--- src/rtl/alu_req_arbiter_if.sv ---
// alu_req_arbiter_if
// Bundles the two command channels and the response channel of the
// two-requester ALU front end. The master side is the pair of command
// producers plus the response consumer; the slave side is the arbiter.
interface alu_req_arbiter_if;

  // Requester 0 command channel
  logic       req0_valid;
  logic       req0_ready;
  logic [1:0] req0_op;
  logic [3:0] req0_a;
  logic [3:0] req0_b;

  // Requester 1 command channel
  logic       req1_valid;
  logic       req1_ready;
  logic [1:0] req1_op;
  logic [3:0] req1_a;
  logic [3:0] req1_b;

  // Response channel
  logic       rsp_valid;
  logic       rsp_ready;
  logic       rsp_id;
  logic [3:0] rsp_data;
  logic       rsp_carry;
  logic [2:0] rsp_cmp;

  modport master (
    output req0_valid, req0_op, req0_a, req0_b,
    output req1_valid, req1_op, req1_a, req1_b,
    output rsp_ready,
    input  req0_ready, req1_ready,
    input  rsp_valid, rsp_id, rsp_data, rsp_carry, rsp_cmp
  );

  modport slave (
    input  req0_valid, req0_op, req0_a, req0_b,
    input  req1_valid, req1_op, req1_a, req1_b,
    input  rsp_ready,
    output req0_ready, req1_ready,
    output rsp_valid, rsp_id, rsp_data, rsp_carry, rsp_cmp
  );

endinterface

--- src/rtl/alu_req_arbiter.sv ---
// alu_req_arbiter
// Two-requester front end for the 4-bit ALU (ADD / SUB / COMPARE / AND).
// One command is in flight at a time: IDLE accepts a command, EXEC evaluates
// it into the response register, RESP holds the response until the consumer
// takes it.
//
// Build option: define ALU_ARB_RR_EN for round-robin arbitration (the
// priority pointer flips to the loser on every accept). Without it,
// requester 0 always wins a tie and no priority pointer exists.
module alu_req_arbiter (
  input  logic                 clk,
  input  logic                 rst_n,
  alu_req_arbiter_if.slave     bus,
  output logic                 busy
);

  typedef enum logic [1:0] {
    ST_IDLE = 2'd0,
    ST_EXEC = 2'd1,
    ST_RESP = 2'd2
  } state_t;

  typedef enum logic [1:0] {
    OP_ADD = 2'b00,
    OP_SUB = 2'b01,
    OP_CMP = 2'b10,
    OP_AND = 2'b11
  } op_t;

  // Captured command: everything EXEC needs plus the winner's id.
  typedef struct packed {
    op_t        op;
    logic [3:0] a;
    logic [3:0] b;
    logic       id;
  } cmd_t;

  // ALU outcome as presented on the response channel.
  typedef struct packed {
    logic [3:0] data;
    logic       carry;
    logic [2:0] cmp;
  } res_t;

  state_t state;
  cmd_t   cmd_q;
  cmd_t   win_cmd;
  res_t   alu_res;
  res_t   rsp_res_q;
  logic   rsp_valid_q;
  logic   rsp_id_q;
  logic   busy_q;
  logic   grant0;
  logic   grant1;
  logic   accept;
  logic [4:0] sum5;

`ifdef ALU_ARB_RR_EN
  // Requester that wins the next tie.
  logic   pri;
`endif

  // Grant selection: only in IDLE and never while reset is asserted, so the
  // readies read 0 during reset and may rise as soon as it is released.
  // NOTE: every signal assigned in an always_comb gets a default first;
  // a path that leaves one unassigned would infer a latch.
  always_comb begin
    grant0 = 1'b0;
    grant1 = 1'b0;
    if (rst_n && state == ST_IDLE) begin
`ifdef ALU_ARB_RR_EN
      if (bus.req0_valid && bus.req1_valid) begin
        grant0 = ~pri;
        grant1 = pri;
      end else begin
        grant0 = bus.req0_valid;
        grant1 = bus.req1_valid;
      end
`else
      grant0 = bus.req0_valid;
      grant1 = bus.req1_valid & ~bus.req0_valid;
`endif
    end
  end

  assign accept         = grant0 | grant1;
  assign bus.req0_ready = grant0;
  assign bus.req1_ready = grant1;

  // Winner's payload, steered into the command register on accept.
  always_comb begin
    if (grant1) begin
      win_cmd.op = op_t'(bus.req1_op);
      win_cmd.a  = bus.req1_a;
      win_cmd.b  = bus.req1_b;
      win_cmd.id = 1'b1;
    end else begin
      win_cmd.op = op_t'(bus.req0_op);
      win_cmd.a  = bus.req0_a;
      win_cmd.b  = bus.req0_b;
      win_cmd.id = 1'b0;
    end
  end

  // ALU evaluation from the command register; SUB is a + ~b + 1 so the
  // carry-out doubles as the "no borrow" flag (a >= b).
  always_comb begin
    alu_res = '0;
    sum5    = '0;
    case (cmd_q.op)
      OP_ADD: begin
        sum5          = {1'b0, cmd_q.a} + {1'b0, cmd_q.b};
        alu_res.data  = sum5[3:0];
        alu_res.carry = sum5[4];
      end
      OP_SUB: begin
        sum5          = {1'b0, cmd_q.a} + {1'b0, ~cmd_q.b} + 5'd1;
        alu_res.data  = sum5[3:0];
        alu_res.carry = sum5[4];
      end
      OP_CMP: begin
        alu_res.cmp = {cmd_q.a == cmd_q.b, cmd_q.a > cmd_q.b, cmd_q.a < cmd_q.b};
      end
      OP_AND: begin
        alu_res.data = cmd_q.a & cmd_q.b;
      end
      default: alu_res = '0;
    endcase
  end

  // Control FSM with registered command, response and busy.
  // NOTE: sequential state uses non-blocking assignments only, so every
  // register samples its inputs from before the edge regardless of order.
  // NOTE: the command and response registers are reset along with the
  // control state because every response field must read 0 in reset and
  // an aborted command must not leak into a later response.
  always_ff @(posedge clk or negedge rst_n) begin
    if (!rst_n) begin
      state       <= ST_IDLE;
      cmd_q       <= '0;
      rsp_res_q   <= '0;
      rsp_valid_q <= 1'b0;
      rsp_id_q    <= 1'b0;
      busy_q      <= 1'b0;
`ifdef ALU_ARB_RR_EN
      pri         <= 1'b0;
`endif
    end else begin
      case (state)
        ST_IDLE: begin
          if (accept) begin
            cmd_q  <= win_cmd;
            busy_q <= 1'b1;
            state  <= ST_EXEC;
`ifdef ALU_ARB_RR_EN
            pri    <= ~grant1;
`endif
          end
        end
        ST_EXEC: begin
          rsp_res_q   <= alu_res;
          rsp_id_q    <= cmd_q.id;
          rsp_valid_q <= 1'b1;
          state       <= ST_RESP;
        end
        ST_RESP: begin
          if (bus.rsp_ready) begin
            rsp_valid_q <= 1'b0;
            busy_q      <= 1'b0;
            state       <= ST_IDLE;
          end
        end
        default: begin
          rsp_valid_q <= 1'b0;
          busy_q      <= 1'b0;
          state       <= ST_IDLE;
        end
      endcase
    end
  end

  assign bus.rsp_valid = rsp_valid_q;
  assign bus.rsp_id    = rsp_id_q;
  assign bus.rsp_data  = rsp_res_q.data;
  assign bus.rsp_carry = rsp_res_q.carry;
  assign bus.rsp_cmp   = rsp_res_q.cmp;
  assign busy          = busy_q;

endmodule

--- src/flat_wrapper.sv ---
// flat-port wrapper written by rule: the top's interface ports become plain ports
module alu_req_arbiter_flat 
  (clk, rst_n, busy, bus_req0_valid, bus_req0_op, bus_req0_a, bus_req0_b, bus_req1_valid, bus_req1_op, bus_req1_a, bus_req1_b, bus_rsp_ready, bus_req0_ready, bus_req1_ready, bus_rsp_valid, bus_rsp_id, bus_rsp_data, bus_rsp_carry, bus_rsp_cmp);
  alu_req_arbiter_if bus_i ();
  input  logic clk;
  input  logic rst_n;
  output logic busy;
  input wire logic [$bits(bus_i.req0_valid)-1:0] bus_req0_valid;
  input wire logic [$bits(bus_i.req0_op)-1:0] bus_req0_op;
  input wire logic [$bits(bus_i.req0_a)-1:0] bus_req0_a;
  input wire logic [$bits(bus_i.req0_b)-1:0] bus_req0_b;
  input wire logic [$bits(bus_i.req1_valid)-1:0] bus_req1_valid;
  input wire logic [$bits(bus_i.req1_op)-1:0] bus_req1_op;
  input wire logic [$bits(bus_i.req1_a)-1:0] bus_req1_a;
  input wire logic [$bits(bus_i.req1_b)-1:0] bus_req1_b;
  input wire logic [$bits(bus_i.rsp_ready)-1:0] bus_rsp_ready;
  output wire logic [$bits(bus_i.req0_ready)-1:0] bus_req0_ready;
  output wire logic [$bits(bus_i.req1_ready)-1:0] bus_req1_ready;
  output wire logic [$bits(bus_i.rsp_valid)-1:0] bus_rsp_valid;
  output wire logic [$bits(bus_i.rsp_id)-1:0] bus_rsp_id;
  output wire logic [$bits(bus_i.rsp_data)-1:0] bus_rsp_data;
  output wire logic [$bits(bus_i.rsp_carry)-1:0] bus_rsp_carry;
  output wire logic [$bits(bus_i.rsp_cmp)-1:0] bus_rsp_cmp;
  assign bus_i.req0_valid = bus_req0_valid;
  assign bus_i.req0_op = bus_req0_op;
  assign bus_i.req0_a = bus_req0_a;
  assign bus_i.req0_b = bus_req0_b;
  assign bus_i.req1_valid = bus_req1_valid;
  assign bus_i.req1_op = bus_req1_op;
  assign bus_i.req1_a = bus_req1_a;
  assign bus_i.req1_b = bus_req1_b;
  assign bus_i.rsp_ready = bus_rsp_ready;
  assign bus_req0_ready = bus_i.req0_ready;
  assign bus_req1_ready = bus_i.req1_ready;
  assign bus_rsp_valid = bus_i.rsp_valid;
  assign bus_rsp_id = bus_i.rsp_id;
  assign bus_rsp_data = bus_i.rsp_data;
  assign bus_rsp_carry = bus_i.rsp_carry;
  assign bus_rsp_cmp = bus_i.rsp_cmp;
  alu_req_arbiter u_core (.clk(clk), .rst_n(rst_n), .bus(bus_i), .busy(busy));
endmodule
--- config.mk ---
export PLATFORM = ihp-sg13g2
export DESIGN_NAME = alu_req_arbiter_flat
export DESIGN_NICKNAME = d
export VERILOG_FILES = /design/src/rtl/alu_req_arbiter_if.sv /design/src/rtl/alu_req_arbiter.sv /design/src/flat_wrapper.sv
export SDC_FILE = /design/constraint.sdc
export NUM_CORES = 1
export LEC_CHECK = 0
export ABC_AREA = 1
export BUFFER_PORTS_ARGS = -buffer_cell sg13g2_buf_4
export CORE_ASPECT_RATIO = 1.1
export CORE_MARGIN = 20
export CORE_UTILIZATION = 48
export DETAILED_ROUTE_END_ITERATION = 10
export PLACE_DENSITY = 0.77
export SLEW_MARGIN = 20
export SYNTH_ARGS = -nofsm -noshare
export SYNTH_HDL_FRONTEND = slang
export SYNTH_SLANG_ARGS = --single-unit
--- constraint.sdc ---
create_clock -name clk -period 0.83 [get_ports clk]
set_input_delay 0.0415 -clock clk [delete_from_list [all_inputs] [get_ports clk]]
set_output_delay 0.0415 -clock clk [all_outputs]
set_load 0.02 [all_outputs]
======== Word level (Yosys, flattened, before mapping) ========
Index checks and enable logic that the tools add are counted.
Widths: inputs -> output; s select.
storage, ports and cells
  bits in registers ....................... 24
  bits in latches ......................... 0
  memory bits (writable) .................. 0
  bits in read-only memories .............. 0
  input bits .............................. 25
  output and inout port bits .............. 13
  logic and storage cells ................. 51
  memories kept ........................... 0
cells by class
  add/sub/neg operators ................... 3
  $mul .................................... 0
  divide/modulo/power cells ............... 0
  magnitude comparators ................... 2
  eq/ne operators ......................... 8
  shift-type cells ........................ 0
  multiplexer cells ....................... 13
  bitwise logic cells ..................... 7
  reductions and logical operators ........ 7
operator list
  operator             count
  $pmux 4 s3           1
  $mux 11              1
  $add 4x4->5          2
  $eq 2x2->1 const B   3
  $pmux 1 s3           2
  $pmux 2 s3           1
  $reduce_and 2->1     3
  $add 5x1->5 const B  1
  $and 4x4->4          1
  $eq 2x1->1 const B   2
  $eq 4x4->1           1
  $gt 4x4->1           1
  $logic_not 2->1      2
  $lt 4x4->1           1
  $mux 1               4
  $mux 2               2
  $not 4->4            1
  $mux 3               1
  $not 1->1            3
  $reduce_and 3->1     1
  $ne 2x1->1 const B   1
  $ne 2x2->1 const B   1
  $pmux 1 s2           1
  $and 1x1->1          1
  other kinds (2)      2

======== Logic depth before layout (Yosys ltp) ========
Gate-level depths: netlist of run 1.
  depth after elaboration ................. 6
  depth in mapped cells ................... 10
  gate-level depth less buffers ........... 10

======== Worst setup path after synthesis of run 1 ========
Ideal clock, no wire load.
  path kind ............................... register -> register
  start point ............................. register u_core.state[1]
  end point ............................... register u_core.cmd_q[3] (netlist bit)
  library setup time ...................... 128 ps
  arrival time ............................ 780 ps
  data required time ...................... 702 ps
  slack ................................... -79 ps
  cell stages (with the launch flop) ...... 6
  buffers on the path ..................... 0
  clock period less this slack ............ 909 ps
  cell sequence ........................... dfrbpq_1 > nor3_2 > inv_2 > nor3_2 > inv_2 > o21ai_1
on the way
  cells in the longest elaborated chain, start to end .. 5
  elaborated cells on any way between the ends .. 7
  those cells by class .................... 3 x mux; 1 x bitwise; 3 x reduce/logical
RTL lines
  item                        RTL line                text
  start: declaration          alu_req_arbiter.sv:45   state_t state;
  start signal: assignment    alu_req_arbiter.sv:139  state <= ST_IDLE;
  start signal: assignment    alu_req_arbiter.sv:154  state <= ST_EXEC;
  start signal: assignment    alu_req_arbiter.sv:164  state <= ST_RESP;
  $logic_not 2->1 *           alu_req_arbiter.sv:70   if (rst_n && state == ST_IDLE) begin
  $logic_and 1x1->1 *         alu_req_arbiter.sv:70
  $mux 1 *                    alu_req_arbiter.sv:70
  net bus_req1_ready          flat_wrapper.sv:18      output wire logic [$bits(bus_i.req1_ready)-1:0] bus_req1_ready;
  $or 1x1->1                  alu_req_arbiter.sv:86   assign accept = grant0 | grant1;
  $reduce_and 2->1 (no line)  -
  end signal: assignment      alu_req_arbiter.sv:152  cmd_q <= win_cmd;
  end: declaration            alu_req_arbiter.sv:46   cmd_t cmd_q;
Mark *: on every way through the listed nets, which the timed path passes. The rest lies on a longest branch.
A chain may end at the register's enable or synchronous reset.

======== Final worst setup path of run 1 ========
  start point ............................. register u_core.cmd_q[6] (netlist bit)
  end point ............................... register u_core.rsp_res_q, in the netlist u_core.bus.rsp_data[3]
on the way
  cells in the longest elaborated chain, start to end .. 3
  elaborated cells on any way between the ends .. 4
  those cells by class .................... 3 x add/sub; 1 x mux
RTL lines
  item                    RTL line                text
  $add 4x4->5             alu_req_arbiter.sv:117  sum5 = {1'b0, cmd_q.a} + {1'b0, ~cmd_q.b} + 5'd1;
  $add 5x1->5             alu_req_arbiter.sv:117
  $pmux 4 s3 *            alu_req_arbiter.sv:110  case (cmd_q.op)
  end signal: assignment  alu_req_arbiter.sv:161  rsp_res_q <= alu_res;
  end: declaration        alu_req_arbiter.sv:49   res_t rsp_res_q;
Mark *: on every way between the ends. The rest lies on a longest branch, timed or not.

==> flow_summary.yaml, run 1 <==
die:
  taps: 0
  chipWidth_um: 106.8
  rows: 18
  die-area_um2: 12120
  initial_core_util: 0.5229
  fp.dieH_um: 113.5
  core_area_um2: 4507
  io_pins: 38
power:
  power_mw: 5.249
  switchingPower_mw: 1.678
  p_sw_frac: 0.3197
  pwr-share-seq: 0.454
  p_clk_frac: 0.074
  peakVddDrop_v: 0.01296
  comb_power_share: 0.472
  p_per_area_nw_per_um2: 1447
  p_leak_nw: 89.84
  p_int_mw: 3.571
timing:
  setup_viol: 21
  finalCritPeriodShare: 1.217
  slew_headroom: 0.8999
  fin_setup_tns_ns: -2.461
  grt_setup_unrepaired: "yes"
  skew_ns: 0.006427
  drv_fanout: 0
  timing.final.crit_period_ns: 1.010
  drv_slew: 0
  worst_pin_slew_ns: 0.2510
  hold_viol_final: 0
  fmax_ghz: 0.9903
  fin_ws_ns: -0.1797
  whs_ns: 0.02926
worst_setup_path:
  critical_path_required_ns: 0.92
  cpMaxStageDelayCell: "dfrbpq_2"
  crit_path_max_incr_delay_ns: 0.22
  crit_path_start_kind: "flop"
  critPathMaxFanout: 4
  worstSetupEndpointType: "flop"
  crit_chain: "buf_1 -> nand2_1 -> o21ai_1 -> nand2_2 -> nand2_1 -> nand2_1 -> nand3_1 -> nand2_1 -> nor2_2 -> nor2b_2"
  critPathKind: "flop to flop"
  crit_top_cell: "nand2_1"
  crit_arrival_ns: 1.10
placement:
  io_buffers: 37
  place_hpwl_mm: 4.360
  place_area_um2: 3188
  gp_congestion: 0.5820
  pre_cts_ws_ns: -0.1241
  placed_cells: 231
clocking:
  clock_latency_ns: 0.19
  cts_tree: "built"
  root_buffer: "buf_2"
  htree_num_levels: 2
  cts.path.max_buffers: 2
  cts.sinks: 24
  cts_buffers: 5
  clkTransAtPathRegs_ns: 0.07
route:
  dr_wl_metal3_mm: 2.250
  metal4_length_um: 420
  wire_per_inst_um: 22.03
  dr.pass1.iters: 4
  wl_metal2_mm: 3.147
  drt_iter0_markers: 132
  dr_total_vias: 1477
  viasPerCell: 5.595
  drt-total-wl_mm: 5.817
  drc: 0
  postRouteAntennaNets: 0
final_layout:
  layout_commonest_cell: "buf_1"
  utilization: 0.8052
  final_cell_mix: "buf_1, buf_4, inv_1"
  final_area_um2: 3629
  final_cell_count_no_fill: 264
  layout-drive-gt1-share: 0.3447
  antennaDiodeCount: 0
  syn_to_final_growth_pct: 53.96
  fin_nets: 288
global_route:
  antenna_found_initial: 0
  grt_use_total: 0.06680
  grt_max_degree: 9
  grt.overflow.total: 0
  grt_pass1_wl_mm: 8.683
  grt_pass1_vias: 1393
status:
  violations: "setup timing"
  status: "finished with violations"
logic_synthesis:
  synth_cell_types: 22
  syn_nets: 185
  ys.warnings.count: 1
  syn_inst: 160
  synth_ff_type: "dfrbpq_1"
  ys_seq_area_frac: 0.4989
  synth_area_um2: 2357
  avgSynthCellArea_um2: 14.73
  ys_seq_elements: 24
hold_path:
  min_path_type: "input port to flop"
run:
  drv_cap: 0
-- synth_stat cells, types with 2 or more instances --
master     n  area share
a21oi_1    6       0.023
dfrbpq_1  24        0.50
xor2_1     2       0.012
nor3_2     2       0.014
o21ai_1   21       0.081
nor2_2     2      0.0092
a22oi_1   12       0.055
nand2_1   19       0.059
nor2b_2    2       0.011
nand2_2    9       0.042
inv_2      5       0.015
nand2b_1   7       0.027
nor2b_1    3       0.012
nand3_1    7       0.027
nor2_1     9       0.028
inv_1     24       0.055
-- registers in the layout, summed over array words and instances (netlist names) --
name / flops
u_core.bus.rsp_carry: 1
u_core.bus.rsp_valid: 1
u_core.cmd_q: 11
u_core.busy: 1
u_core.bus.rsp_cmp: 3
u_core.state: 2
u_core.bus.rsp_id: 1
u_core.bus.rsp_data: 4
-- cell type report --
| class | count | area (um^2) |
|---|---|---|
| Clock buffer | 8 | 67.13 |
| Fill cell | 179 | 878.2 |
| Inverter | 29 | 181.4 |
| Multi-Input combinational cell | 106 | 1032 |
| Sequential cell | 24 | 1188 |
| Timing Repair Buffer | 97 | 1159 |
-- power groups by stage --
| stage | Clock (mW) | Combinational, mW | Sequential, mW |
|---|---|---|---|
| after floorplan | 0 | 1.03 | 2.53 |
| after global placement | 0 | 1.91 | 2.40 |
| after detailed placement | 0 | 2.01 | 2.42 |
| after CTS | 0.405 | 2.17 | 2.38 |
| after global routing | 0.451 | 2.69 | 2.42 |
| final | 0.390 | 2.48 | 2.38 |
-- final timing paths --
path / startpoint / end / slack, ns / cells after the start
min in group asynchronous: rst_n / u_core.bus.rsp_id / 0.25 / 2
max in group asynchronous: rst_n / u_core.cmd_q[1] / 0.30 / 3
hold reg to reg: u_core.bus.rsp_data[2] / u_core.bus.rsp_data[2] / 0.30 / 2
setup / recovery: u_core.cmd_q[6] / u_core.bus.rsp_data[3] / -0.18 / 10
setup reg to reg: u_core.cmd_q[6] / u_core.bus.rsp_data[3] / -0.18 / 10
hold / removal: bus_req1_a[0] / u_core.cmd_q[5] / 0.03 / 3
-- per-layer routing --
metal,GRT usage,part of all wire
Metal2,0.1794,0.54
Metal3,0.09565,0.39
Metal4,0.002848,0.072
Metal5,0,0
-- worst max-delay path: cells and delay by family, from the launching register on --
kind            cells  cell delay, ns
buf+inv             1            0.08
flops               1            0.22
simple gates        8            0.53
compound gates      1            0.08
-- cells by family (layout without fill, tap and decap cells) --
kind of cell	after synthesis	count (layout)	synth area share
and+or+nand+nor	62	62	0.2372
AOI/OAI and AO/OA	41	41	0.1707
buffers and inverters	30	134	0.07469
DFF	24	24	0.4989
xor gates and xnor gates	3	3	0.01848
-- repair_timing --
action                     CTS  global route
setup endpoints to repair   21            23
setup buffers               12            10
cloned                       0             0
gates resized for setup     11            13
hold buffers                 1             2
pin swaps                    9             8
hold endpoints to repair     1             2
Note: power is estimated with default switching activity, not from simulation.
==> run 2, diff against run 1 <==
--- a/config.mk
+++ b/config.mk
@@ -5,13 +5,12 @@
 export SDC_FILE = /design/constraint.sdc
 export NUM_CORES = 1
 export LEC_CHECK = 0
-export ABC_AREA = 1
 export BUFFER_PORTS_ARGS = -buffer_cell sg13g2_buf_4
 export CORE_ASPECT_RATIO = 1.1
 export CORE_MARGIN = 20
 export CORE_UTILIZATION = 48
 export DETAILED_ROUTE_END_ITERATION = 10
-export PLACE_DENSITY = 0.77
+export PLACE_DENSITY = 0.76
 export SLEW_MARGIN = 20
 export SYNTH_ARGS = -nofsm -noshare
 export SYNTH_HDL_FRONTEND = slang
==> run 2 against run 1 <==
  * Highest routed layer unchanged
  * Power is 4.3% higher
  * Routed wire length is 4.0% higher
  * Synthesized area is 6.8% higher
  * Non-clock buffer count is 2 lower
  * The flow still finishes with violations (setup timing)
  * Critical endpoint is now u_core.bus.rsp_carry
  * Final cell count is 1.9% lower
  * Die area is 4.3% higher
  * Global-route usage is 0.14 points lower
==> flow_summary.yaml, run 2 <==
placement:
  io_buffers: 37
  place_hpwl_mm: 4.445
  gp_congestion: 0.5611
  place_area_um2: 3366
worst_setup_path:
  startpoint: "u_core.cmd_q[5]"
  crit_path_start_kind: "flop"
  crit_arrival_ns: 1.17
  r2r_start: "u_core.cmd_q[5]"
  critPathMaxFanout: 5
  critPathKind: "flop to flop"
  critical_path_required_ns: 0.90
  worstSetupEndpointType: "flop"
timing:
  drv_fanout: 0
  skew_ns: 0.005252
  slew_headroom: 0.9134
  setup_viol: 15
  drv_slew: 0
  whs_ns: 0.05161
  hold_viol_final: 0
  grt_setup_unrepaired: "yes"
  finalCritPeriodShare: 1.320
  fin_setup_tns_ns: -1.668
  fmax_ghz: 0.9128
  worst_pin_slew_ns: 0.2172
  fin_ws_ns: -0.2655
  timing.final.crit_period_ns: 1.096
logic_synthesis:
  ys_seq_elements: 24
  ys_seq_area_frac: 0.4673
  synth.largest_area_cell: "dfrbpq_1"
  synth_common_cells: "dfrbpq_1, o21ai_1, a22oi_1"
  synth.area.mux_share: 0.02163
  syn_inst: 165
  synth_area_um2: 2517
  yosys.area_share.xor_xnor: 0.05192
  ys.warnings.count: 1
  syn_nets: 190
  synth_compound_area_frac: 0.2147
  synth_area_leaders: "dfrbpq_1, o21ai_1, a22oi_1"
  synth_ff_type: "dfrbpq_1"
  synth.most_common_cell: "dfrbpq_1"
  avgSynthCellArea_um2: 15.25
  synth-simple-area-share: 0.1904
  synth_cell_types: 25
  yosysTopAreaCellShare: 0.4673
  synth_comb_area_leader: "compound AO/OA/AOI/OAI gates"
final_layout:
  largest_register_ffs: 11
  syn_to_final_growth_pct: 48.81
  final_area_um2: 3745
  layout-drive-gt1-share: 0.3475
  layout_commonest_cell: "buf_1"
  antennaDiodeCount: 0
  final_cell_mix: "buf_1, buf_4, o21ai_1"
  largest_register: "u_core.cmd_q"
  fillCellCount: 214
  fin_nets: 283
clocking:
  cts.sinks: 24
  cts.path.max_buffers: 2
  clock_latency_ns: 0.19
  root_buffer: "buf_4"
  cts_buffers: 5
  cts_tree: "built"
  htree_num_levels: 2
  clkTransAtPathRegs_ns: 0.05
global_route:
  grt_use_total: 0.06535
  grt_max_degree: 9
  grt.busiest_layer: "Metal2"
  metal4_usage: 0.004159
  use_metal2: 0.1796
  metal3_usage: 0.09002
  grt_pass1_vias: 1491
  grt.overflow.total: 0
  antenna_found_initial: 0
  grt_pass1_wl_mm: 9.403
power:
  peakVddDrop_v: 0.01878
  p_per_area_nw_per_um2: 1461
  p_leak_nw: 106.4
route:
  drt_iter0_markers: 127
  drc: 0
  wire_per_inst_um: 23.35
  postRouteAntennaNets: 0
  drt-total-wl_mm: 6.048
  viasPerCell: 5.896
  dr.pass1.iters: 4
  dr_total_vias: 1527
die:
  io_pins: 38
  taps: 0
  core_area_um2: 4930
  rows: 19
  chipWidth_um: 109.0
  initial_core_util: 0.5105
  fp.dieH_um: 115.9
  die-area_um2: 12640
run:
  drv_cap: 0
status:
  status: "finished with violations"
  violations: "setup timing"
hold_path:
  min_path_type: "input port to asynchronous set/reset pin"
## run 2: per-layer routing
metal / routed length [um] / part of all wire
Metal5: 0 / 0
Metal4: 304 / 0.050
Metal3: 2372 / 0.39
Metal2: 3372 / 0.56
## run 2: cells by family after synthesis
kind of cell / after synthesis
and+or+nand+nor: 55
AOI/OAI and AO/OA: 53
DFF: 24
buffers and inverters: 21
xor gates and xnor gates: 9
muxes: 3
## run 2: report_power, final
group,total (mW),internal (mW),switching (mW)
clock network,0.503,0.262,0.240
logic,2.53,1.30,1.23
registers,2.44,2.20,0.243
total,5.47,3.76,1.72
## run 2: path summary, 6_finish.rpt
check                      slack, ns  depth (start not counted)                      to
setup / recovery               -0.27                          6    u_core.bus.rsp_carry
hold / removal                  0.05                          1         u_core.cmd_q[0]
setup reg to reg               -0.27                          6    u_core.bus.rsp_carry
hold reg to reg                 0.28                          2  u_core.bus.rsp_data[0]
max in group asynchronous       0.36                          3  u_core.bus.rsp_data[3]
min in group clk                0.07                          3         u_core.cmd_q[4]
## run 2: area by class of cell
type / count / area [um^2] / area share
timing repair buffer: 95 / 1103 / 0.2946
sequential: 24 / 1188 / 0.3173
inverter: 12 / 67.13 / 0.01793
clock buffer: 8 / 94.35 / 0.02519
multi-input combinational: 120 / 1292 / 0.3450
## run 2: repair_timing
| item | CTS | global route |
|---|---|---|
| hold buffers | 0 | 0 |
| resized for setup | 11 | 33 |
| setup buffers | 8 | 6 |
| pin swaps | 8 | 16 |
| endpoints found under the setup margin | 10 | 25 |
| gates cloned | 0 | 0 |
## run 2: critical path: stages (launching register included)
cell      delay [ns]
dfrbpq_2        0.21
nand2b_2        0.12
o21ai_1         0.16
a22oi_1         0.15
a21oi_2         0.13
o21ai_1         0.09
mux2_1          0.12
## run 2: stage by stage
step                      power (mW)  setup slack (ns)  utilization  std cells
after floorplan                3.659           -0.1052            -        165
after global placement         4.494           -0.1556       0.6827        239
after detailed placement       4.576           -0.1894       0.6827        239
after CTS                      5.233           -0.2026       0.7287        255
after global routing           5.775           -0.3402       0.7597        259
final                          5.473           -0.2655       0.7597        259
==> run 3, diff against run 2 <==
==> constraint.sdc (replaced) <==
create_clock -name clk -period 0.83 [get_ports clk]
set_input_delay 0.1245 -clock clk [delete_from_list [all_inputs] [get_ports clk]]
set_output_delay 0.1245 -clock clk [all_outputs]
set_load 0.02 [all_outputs]
==> run 3 against run 2 <==
  * The run still ends with setup timing unresolved
  * Hold slack improved by 0.098 ns
  * Final area is 1.9% lower
  * Clock-buffer cell count did not move
  * Critical path depth increased by 1
  * Largest power group is now sequential cells
==> flow_summary.yaml, run 3 (synthesis results as in run 2) <==
final_layout:
  utilization: 0.7449
  final_cell_count_no_fill: 258
  layout_commonest_cell: "buf_1"
  fillCellCount: 231
  antennaDiodeCount: 0
  largest_register_ffs: 11
  ff_latch_area_um2: 1185
  final_cell_mix: "buf_1, buf_4, o21ai_1"
  layout-drive-gt1-share: 0.3101
  largest_register: "u_core.cmd_q"
  fin_nets: 282
  multi_input_area_um2: 1263
  syn_to_final_growth_pct: 45.93
clocking:
  cts.path.max_buffers: 2
  htree_num_levels: 2
  cts.sinks: 24
  cts_buffers: 5
  clock_latency_ns: 0.19
  root_buffer: "buf_4"
  clkTransAtPathRegs_ns: 0.05
  cts_tree: "built"
  ctsHoldBuffers: 0
worst_setup_path:
  crit_path_max_incr_delay_ns: 0.21
  crit_path_start_kind: "flop"
  cpLargestDelayFamily: "compound AO/OA/AOI/OAI gates"
  critPathKind: "flop to flop"
  path_buf_inv: 1
  crit_chain: "buf_8 -> xor2_1 -> nand3_1 -> o21ai_1 -> a22oi_1 -> o21ai_1 -> mux2_1"
  crit_top_cell: "o21ai_1"
  regToRegEndpoint: "u_core.bus.rsp_data[1]"
  r2r.worst_path.cells: 7
  worst-r2r-setup-slack_ns: -0.23
  r2r_start: "u_core.cmd_q[5]"
  critPathMaxFanout: 5
  crit_arrival_ns: 1.13
  critical_path_required_ns: 0.90
  worstSetupEndpointType: "flop"
  cpMaxStageDelayCell: "dfrbpq_2"
route:
  wl_metal2_mm: 3.261
  dr_total_vias: 1470
  viasPerCell: 5.698
  metal4_length_um: 309
  drt-total-wl_mm: 5.788
  dr_wl_metal3_mm: 2.217
  wire_per_inst_um: 22.43
  drt_iter0_markers: 97
  dr.pass1.iters: 4
  drc: 0
  postRouteAntennaNets: 0
placement:
  io_buffers: 37
  gp_congestion: 0.5622
  placed_cells: 241
  place_hpwl_mm: 4.493
timing:
  fmax_ghz: 0.9395
  setup_viol: 21
  grt_setup_unrepaired: "yes"
  worst_pin_slew_ns: 0.2669
  finalCritPeriodShare: 1.282
  slew_headroom: 0.8936
  drv_slew: 0
  hold_viol_final: 0
  fin_ws_ns: -0.2344
  skew_ns: 0.003875
  timing.final.crit_period_ns: 1.064
  fin_setup_tns_ns: -2.040
  whs_ns: 0.1495
  drv_fanout: 0
global_route:
  grt_pass1_wl_mm: 9.295
  grt_max_degree: 9
  grt_use_total: 0.06454
  antenna_found_initial: 0
  grt.overflow.total: 0
  grt_pass1_vias: 1497
hold_path:
  min_path_type: "input port to flop"
  hold_start: "rst_n"
  whs_path_depth: 3
  hold_end: "u_core.cmd_q[8]"
power:
  p_per_area_nw_per_um2: 1450
  peakVddDrop_v: 0.02149
  p_leak_nw: 107.8
die:
  initial_core_util: 0.5105
  io_pins: 38
  core_area_um2: 4930
  fp.dieH_um: 115.9
  die-area_um2: 12640
  rows: 19
  taps: 0
  chipWidth_um: 109.0
status:
  violations: "setup timing"
  status: "finished with violations"
run:
  drv_cap: 0
-- run 3: metal layers --
metal   part of all wire  global-route usage  vias to the layer above
Metal5                 0                   0                        -
Metal1                 -                   -                      779
Metal4             0.053            0.004159                        0
Metal2              0.56              0.1747                      644
Metal3              0.38             0.09086                       47
-- run 3: worst register-to-register path, stage delays in order (launching register included) --
cell and delay, ns:
dfrbpq_2 0.21, buf_8 0.08, xor2_1 0.12, nand3_1 0.11
o21ai_1 0.06, a22oi_1 0.10, o21ai_1 0.14, mux2_1 0.13
-- run 3: worst max-delay path by stage --
stage                    start                     end  cells past startpoint
3_3_place_gp   u_core.cmd_q[5]  u_core.bus.rsp_data[1]                      7
2_1_floorplan  u_core.cmd_q[5]    u_core.bus.rsp_carry                      6
5_1_grt        u_core.cmd_q[5]  u_core.bus.rsp_data[1]                      7
6_report       u_core.cmd_q[5]  u_core.bus.rsp_data[1]                      7
4_1_cts        u_core.cmd_q[5]  u_core.bus.rsp_data[1]                      6
3_5_place_dp   u_core.cmd_q[5]  u_core.bus.rsp_data[1]                      7
-- run 3: power breakdown --
group          switching, mW  internal (mW)
sequential             0.269           2.19
combinational           1.16           1.21
clock                  0.238          0.262
total                   1.67           3.66
-- run 3: stage by stage --
stage	power (mW)	worst slack (ns)	cell area (um^2)
after floorplan	3.659	-0.1052	2540
final	5.325	-0.2344	3672
after global routing	5.642	-0.3396	3672
after detailed placement	4.575	-0.2123	3384
after global placement	4.464	-0.1652	3384
after CTS	5.208	-0.2012	3612
-- run 3: what timing repair did --
| action | CTS | global route |
|---|---|---|
| setup buffers | 10 | 4 |
| gates resized for setup | 12 | 18 |
| pin swaps | 9 | 17 |
| setup endpoints to repair | 10 | 23 |
-- run 3: final cells by class --
class	instances	area share
clock buffer	8	0.02569
multi-input combinational	120	0.3439
sequential	24	0.3226
inverter	12	0.01828
timing repair buffer	94	0.2895
